===== src/rtl/mem_stage_pkg.sv =====
// Shared types and default widths for the sequenced memory stage.
package mem_stage_pkg;

    localparam int DEF_DATA_W = 16;
    localparam int DEF_ADDR_W = 20;
    localparam int DEF_WB_W   = 4;

    typedef enum logic [1:0] {
        IDLE  = 2'd0,
        BEAT0 = 2'd1,
        BEAT1 = 2'd2
    } mem_state_e;

endpackage


===== src/rtl/mem_addr_sel.sv =====
// Combinational select of access address (stack pointer or zero-extended ALU result)
// and store data (PC+1 for push-PC, otherwise the operand).
module mem_addr_sel #(
    parameter int DATA_W = mem_stage_pkg::DEF_DATA_W,
    parameter int ADDR_W = mem_stage_pkg::DEF_ADDR_W
) (
    input  logic                  i_isStack,
    input  logic                  i_isPushPc,
    input  logic [DATA_W-1:0]     i_aluData,
    input  logic [2*DATA_W-1:0]   i_stackData,
    input  logic [2*DATA_W-1:0]   i_pc,
    input  logic [2*DATA_W-1:0]   i_writeData,
    output logic [ADDR_W-1:0]     o_addr,
    output logic [2*DATA_W-1:0]   o_wdata
);

    logic [ADDR_W+DATA_W-1:0] alu_ext;
    logic                     unused_bits;

    assign alu_ext     = {{ADDR_W{1'b0}}, i_aluData};
    assign o_addr      = i_isStack ? i_stackData[ADDR_W-1:0] : alu_ext[ADDR_W-1:0];
    assign o_wdata     = i_isPushPc ? (i_pc + (2*DATA_W)'(1)) : i_writeData;
    assign unused_bits = &{1'b0, i_stackData[2*DATA_W-1:ADDR_W], alu_ext[ADDR_W+DATA_W-1:ADDR_W]};

endmodule


===== src/rtl/mem_stage_seq.sv =====
// Pipeline memory stage driving a narrow req/ack port; 32-bit accesses are split
// into two sequential beats, low half first, and the pipeline stalls while busy.
module mem_stage_seq #(
    parameter int DATA_W = mem_stage_pkg::DEF_DATA_W,
    parameter int ADDR_W = mem_stage_pkg::DEF_ADDR_W,
    parameter int WB_W   = mem_stage_pkg::DEF_WB_W
) (
    input  logic                  clk,
    input  logic                  i_reset,
    input  logic                  i_valid,
    input  logic                  i_isStack,
    input  logic                  i_isPushPc,
    input  logic                  i_memRead,
    input  logic                  i_memWrite,
    input  logic                  i_en32,
    input  logic [WB_W-1:0]       i_wb,
    input  logic [DATA_W-1:0]     i_aluData,
    input  logic [2*DATA_W-1:0]   i_stackData,
    input  logic [2*DATA_W-1:0]   i_pc,
    input  logic [2*DATA_W-1:0]   i_writeData,
    output logic                  o_stall,
    output logic                  o_valid,
    output logic [WB_W-1:0]       o_wb,
    output logic [DATA_W-1:0]     o_aluData,
    output logic [2*DATA_W-1:0]   o_memData,
    output logic [ADDR_W-1:0]     o_address,
    output logic                  o_mem_req,
    output logic                  o_mem_we,
    output logic [ADDR_W-1:0]     o_mem_addr,
    output logic [DATA_W-1:0]     o_mem_wdata,
    input  logic                  i_mem_ack,
    input  logic [DATA_W-1:0]     i_mem_rdata
);
    import mem_stage_pkg::*;

    mem_state_e            state_q, state_d;
    logic [ADDR_W-1:0]     addr_q, addr_d;
    logic [2*DATA_W-1:0]   wdata_q, wdata_d;
    logic [WB_W-1:0]       wb_q, wb_d;
    logic [DATA_W-1:0]     alu_q, alu_d;
    logic                  en32_q, en32_d;
    logic                  we_q, we_d;
    logic [DATA_W-1:0]     rd_lo_q, rd_lo_d;

    logic                  stall_q, stall_d;
    logic                  valid_q, valid_d;
    logic [WB_W-1:0]       out_wb_q, out_wb_d;
    logic [DATA_W-1:0]     out_alu_q, out_alu_d;
    logic [2*DATA_W-1:0]   out_mem_q, out_mem_d;
    logic [ADDR_W-1:0]     out_addr_q, out_addr_d;
    logic                  mem_req_q, mem_req_d;
    logic                  mem_we_q, mem_we_d;
    logic [ADDR_W-1:0]     mem_addr_q, mem_addr_d;
    logic [DATA_W-1:0]     mem_wdata_q, mem_wdata_d;

    logic [ADDR_W-1:0]     sel_addr;
    logic [2*DATA_W-1:0]   sel_wdata;

    mem_addr_sel #(.DATA_W(DATA_W), .ADDR_W(ADDR_W)) u_addr_sel (
        .i_isStack   (i_isStack),
        .i_isPushPc  (i_isPushPc),
        .i_aluData   (i_aluData),
        .i_stackData (i_stackData),
        .i_pc        (i_pc),
        .i_writeData (i_writeData),
        .o_addr      (sel_addr),
        .o_wdata     (sel_wdata)
    );

    always_comb begin
        state_d     = state_q;
        addr_d      = addr_q;
        wdata_d     = wdata_q;
        wb_d        = wb_q;
        alu_d       = alu_q;
        en32_d      = en32_q;
        we_d        = we_q;
        rd_lo_d     = rd_lo_q;
        valid_d     = 1'b0;
        out_wb_d    = out_wb_q;
        out_alu_d   = out_alu_q;
        out_mem_d   = out_mem_q;
        out_addr_d  = out_addr_q;
        mem_req_d   = mem_req_q;
        mem_we_d    = mem_we_q;
        mem_addr_d  = mem_addr_q;
        mem_wdata_d = mem_wdata_q;

        case (state_q)
            IDLE: begin
                if (i_valid) begin
                    if (!i_memRead && !i_memWrite) begin
                        valid_d   = 1'b1;
                        out_wb_d  = i_wb;
                        out_alu_d = i_aluData;
                    end else begin
                        // Write wins when both directions are requested.
                        addr_d      = sel_addr;
                        wdata_d     = sel_wdata;
                        wb_d        = i_wb;
                        alu_d       = i_aluData;
                        en32_d      = i_en32;
                        we_d        = i_memWrite;
                        out_addr_d  = sel_addr;
                        mem_req_d   = 1'b1;
                        mem_we_d    = i_memWrite;
                        mem_addr_d  = sel_addr;
                        mem_wdata_d = sel_wdata[DATA_W-1:0];
                        state_d     = BEAT0;
                    end
                end
            end
            BEAT0: begin
                if (i_mem_ack) begin
                    if (!we_q) begin
                        rd_lo_d = i_mem_rdata;
                    end
                    if (en32_q) begin
                        mem_addr_d  = addr_q + ADDR_W'(1);
                        mem_wdata_d = wdata_q[2*DATA_W-1:DATA_W];
                        state_d     = BEAT1;
                    end else begin
                        valid_d     = 1'b1;
                        out_wb_d    = wb_q;
                        out_alu_d   = alu_q;
                        if (!we_q) begin
                            out_mem_d = {{DATA_W{1'b0}}, i_mem_rdata};
                        end
                        mem_req_d   = 1'b0;
                        mem_we_d    = 1'b0;
                        mem_addr_d  = '0;
                        mem_wdata_d = '0;
                        state_d     = IDLE;
                    end
                end
            end
            BEAT1: begin
                if (i_mem_ack) begin
                    valid_d     = 1'b1;
                    out_wb_d    = wb_q;
                    out_alu_d   = alu_q;
                    if (!we_q) begin
                        out_mem_d = {i_mem_rdata, rd_lo_q};
                    end
                    mem_req_d   = 1'b0;
                    mem_we_d    = 1'b0;
                    mem_addr_d  = '0;
                    mem_wdata_d = '0;
                    state_d     = IDLE;
                end
            end
            default: begin
                state_d   = IDLE;
                mem_req_d = 1'b0;
            end
        endcase

        stall_d = (state_d != IDLE);
    end

    always_ff @(posedge clk) begin
        if (i_reset) begin
            state_q     <= IDLE;
            addr_q      <= '0;
            wdata_q     <= '0;
            wb_q        <= '0;
            alu_q       <= '0;
            en32_q      <= 1'b0;
            we_q        <= 1'b0;
            rd_lo_q     <= '0;
            stall_q     <= 1'b0;
            valid_q     <= 1'b0;
            out_wb_q    <= '0;
            out_alu_q   <= '0;
            out_mem_q   <= '0;
            out_addr_q  <= '0;
            mem_req_q   <= 1'b0;
            mem_we_q    <= 1'b0;
            mem_addr_q  <= '0;
            mem_wdata_q <= '0;
        end else begin
            state_q     <= state_d;
            addr_q      <= addr_d;
            wdata_q     <= wdata_d;
            wb_q        <= wb_d;
            alu_q       <= alu_d;
            en32_q      <= en32_d;
            we_q        <= we_d;
            rd_lo_q     <= rd_lo_d;
            stall_q     <= stall_d;
            valid_q     <= valid_d;
            out_wb_q    <= out_wb_d;
            out_alu_q   <= out_alu_d;
            out_mem_q   <= out_mem_d;
            out_addr_q  <= out_addr_d;
            mem_req_q   <= mem_req_d;
            mem_we_q    <= mem_we_d;
            mem_addr_q  <= mem_addr_d;
            mem_wdata_q <= mem_wdata_d;
        end
    end

    assign o_stall     = stall_q;
    assign o_valid     = valid_q;
    assign o_wb        = out_wb_q;
    assign o_aluData   = out_alu_q;
    assign o_memData   = out_mem_q;
    assign o_address   = out_addr_q;
    assign o_mem_req   = mem_req_q;
    assign o_mem_we    = mem_we_q;
    assign o_mem_addr  = mem_addr_q;
    assign o_mem_wdata = mem_wdata_q;

endmodule

===== config.mk =====
export PLATFORM = asap7
export DESIGN_NAME = mem_stage_seq
export DESIGN_NICKNAME = d
export VERILOG_FILES = /design/src/rtl/mem_stage_pkg.sv /design/src/rtl/mem_addr_sel.sv /design/src/rtl/mem_stage_seq.sv
export SDC_FILE = /design/constraint.sdc
export NUM_CORES = 1
export LEC_CHECK = 0
export BUFFER_PORTS_ARGS = -buffer_cell BUFx2_ASAP7_75t_R
export CAP_MARGIN = 20
export CELL_PAD_IN_SITES_DETAIL_PLACEMENT = 0
export CELL_PAD_IN_SITES_GLOBAL_PLACEMENT = 1
export CORE_ASPECT_RATIO = 1.5
export CORE_UTILIZATION = 45
export CORNER = TC
export CTS_CLUSTER_SIZE = 30
export DETAILED_ROUTE_END_ITERATION = 8
export PLACE_DENSITY = 0.9
export SLEW_MARGIN = 30
export SYNTH_ARGS = -nofsm -noshare
export SYNTH_HDL_FRONTEND = slang
export SYNTH_SLANG_ARGS = --single-unit

===== constraint.sdc =====
# times in ps, capacitances in fF
create_clock -name clk -period 580 [get_ports clk]
set_clock_uncertainty 15 [all_clocks]
set_input_delay 145 -clock clk [delete_from_list [all_inputs] [get_ports clk]]
set_output_delay 145 -clock clk [all_outputs]
set_load 2 [all_outputs]

==> impl_metrics.csv <==
group,metric,value,unit
outcome,status,"finished, final reports clean",
routing,wl_per_cell,2.28,um
worst_setup_path,path_buf_inv,2,
routing,drt-vias-per-instance,7.29,
clock_network,postCtsSetupBuffers,0,
die,core,284,um^2
routing,drt_iter0_markers,360,
synthesis,synth.top_cell.area_share,37.7,%
synthesis,avgSynthCellArea,0.126,um^2
cells_and_area,multi_input_area,69.3,um^2
cells_and_area,nets,1364,
clock_network,path_clk_slew,18,ps
worst_setup_path,reg2regPathDepth,7,
placement,numPortBuffers,240,
clock_network,cts_sinks,168,
die,die_x,15.9,um
die,dieArea,362,um^2
sta,period_needed,464,ps
power_and_ir_drop,finalPower,0.920,mW
worst_setup_path,path_class,"register to register",
cells_and_area,num-fill-cells,1525,
grt,grt_max_degree,87,
synthesis,yosysTopAreaCell,"DFFHQNx1",
synthesis,yosys_most_used_dff,"DFFHQNx1",
synthesis,ys_seq_area_share,37.7,%
grt,grt_pass1_vias,9465,
placement,routabilityCongestion,0.561,
worst_setup_path,crit_slowest_cell,"DFFHQNx1",
sta,finalMaxSlewViolations,0,
worst_setup_path,required,645,ps
power_and_ir_drop,ir_worst_vdd,1.83,mV
clock_network,tritoncts,"done",
sta,grt_setup_unrepaired,"no",
placement,placed_cells,1356,
routing,dr_wl_m4,321,um
clock_network,cts_buffers,17,
grt,grt_overflow,0,
clock_network,cts_max_level,4,
worst_setup_path,crit_family,"compound AO/OA/AOI/OAI gates",
die,die_height,22.8,um
synthesis,synth-seq-cells,168,
worst_setup_path,slowest_delay,92,ps
worst_setup_path,arrival,529,ps
sta,max-slew-margin-rel,37.2,%
worst_setup_path,crit_chain,"INVx1 -> AND2x2 -> AO21x1 -> AO32x1 -> BUFx3 -> OA211x2 -> OA21x2",
grt,grt_use_total,10.5,%
cells_and_area,regArea,49.0,um^2
clock_network,clockBufferDepth,2,
sta,worst_hold_slack,42.8,ps
power_and_ir_drop,power_density,5930,nW/um^2
sta,fmax,2160,MHz
routing,routed_wl,3160,um
cells_and_area,antennaDiodeCount,0,
worst_setup_path,crit_cells,7,
sta,max_slew.worst_pin.slew,201,ps
grt,grt_pass1_wl,4850,um
min_path,hold_depth,1,
sta,layout_setup_ws,116,ps
placement,dpl.hpwl,2310,um
sta,setup_viol,0,
clock_network,clk_latency,89,ps
worst_setup_path,cp_max_fo,41,
cells_and_area,area_growth,19.4,%
routing,first_pass_iters,4,
synthesis,synth.most_common_cell,"DFFHQNx1",
synthesis,syn_area,130,um^2
routing,postRouteAntennaNets,0,
clock_network,postCtsHoldBufs,0,
worst_setup_path,critPathLaunchType,"register",
die,start_util,45.8,%
synthesis,syn-num-nets,1171,
clock_network,clockRootBuffer,"BUFx4",
min_path,min_path_type,"register to register",
cells_and_area,drive_gt1_share,46.1,%
synthesis,synth.distinct_cells,29,
synthesis,ys_top_cells_by_area,"DFFHQNx1 38%, OA211x2 11%, NAND2x1 6.2%, INVx1 4.5%, BUFx2 4.4%",
routing,wl_m3,1530,um
worst_setup_path,end_kind,"register",
synthesis,synthArstFlopShare,0,%
die,io_pins,253,
sta,min_period_over_period,80.0,%
synthesis,ys_warn_count,1,
power_and_ir_drop,p_leak,137,nW
routing,post-route-drc-count,0,
placement,post-place-ws,108,ps
sta,setup_tns,0,ps
sta,finalHoldViolations,0,
run,cap_violations,0,
synthesis,syn_inst,1030,
clock_network,post_cts_resize_count,0,
cells_and_area,finalNonFillerCells,1388,
synthesis,netlist_top_cells_count,"168 x DFFHQNx1, 134 x INVx1, 128 x OA211x2",
routing,wirelength_m2,1160,um
die,rows,76,
routing,vias,10100,
## layer usage
metal	part of all wire, %	vias up	track usage [%]
M1	-	3964	-
M2	37	5396	22.5
M3	48	627	20.8
M4	10	137	4.26
M5	4.7	0	4.01
M6	0	0	0
M7	0	-	0
## where the power goes
group          internal [mW]  switching, mW
Clock                  0.186          0.154
Combinational         0.0905         0.0915
Sequential             0.379         0.0183
Total                  0.656          0.264
## path summary, 6_finish.rpt
path	start	to	slack (ps)
worst min-delay path	o_memData[8]$_SDFFE_PP0P_	o_memData[8]$_SDFFE_PP0P_	43
worst max register to register	state_q[1]$_SDFF_PP0_	o_aluData[9]$_SDFFE_PP0P_	116
worst min register to register	o_memData[8]$_SDFFE_PP0P_	o_memData[8]$_SDFFE_PP0P_	43
worst max-delay path	state_q[1]$_SDFF_PP0_	o_aluData[9]$_SDFFE_PP0P_	116
## kinds of logic after synthesis
family | share of synthesized area (%)
simple gates | 20.2
xor+xnor | 4.56
flops | 37.7
buf+inv | 9.01
compound gates | 28.6
## registers in the layout, indices dropped and copies added (netlist names)
register,count
state_q,2
o_valid,1
o_address,20
o_stall,1
wb_q,4
rd_lo_q,16
o_mem_wdata,16
we_q,1
o_aluData,16
wdata_q,16
en32_q,1
o_mem_req,1
alu_q,16
o_mem_we,1
o_wb,4
o_memData,32
o_mem_addr,20
## layout by cell type (no fill, tap or decap), types with 29 or more instances in the layout
master	count
NAND2x1	92
DFFHQNx1	168
OA21x2	52
BUFx2	240
AND2x2	41
NOR2x1	35
AO21x1	59
INVx1	133
AND3x1	30
AND4x1	29
OA211x2	128
## per-stage QoR
stage	utilization, %	area, um^2
after CTS	54.7	155
after global placement	51.9	147
after global routing	54.7	155
after detailed placement	52.1	148
final	54.7	155
after floorplan	-	130
## final cells by class
| cell class | count | area share (%) |
|---|---|---|
| inverters | 134 | 3.80 |
| multi-input cells | 648 | 44.7 |
| well taps | 152 | 2.86 |
| clock inverters | 12 | 1.81 |
| flip-flops and latches | 168 | 31.6 |
| clock buffers | 20 | 3.02 |
| repair buffers | 254 | 12.3 |
(Power assumes the default switching activity.)
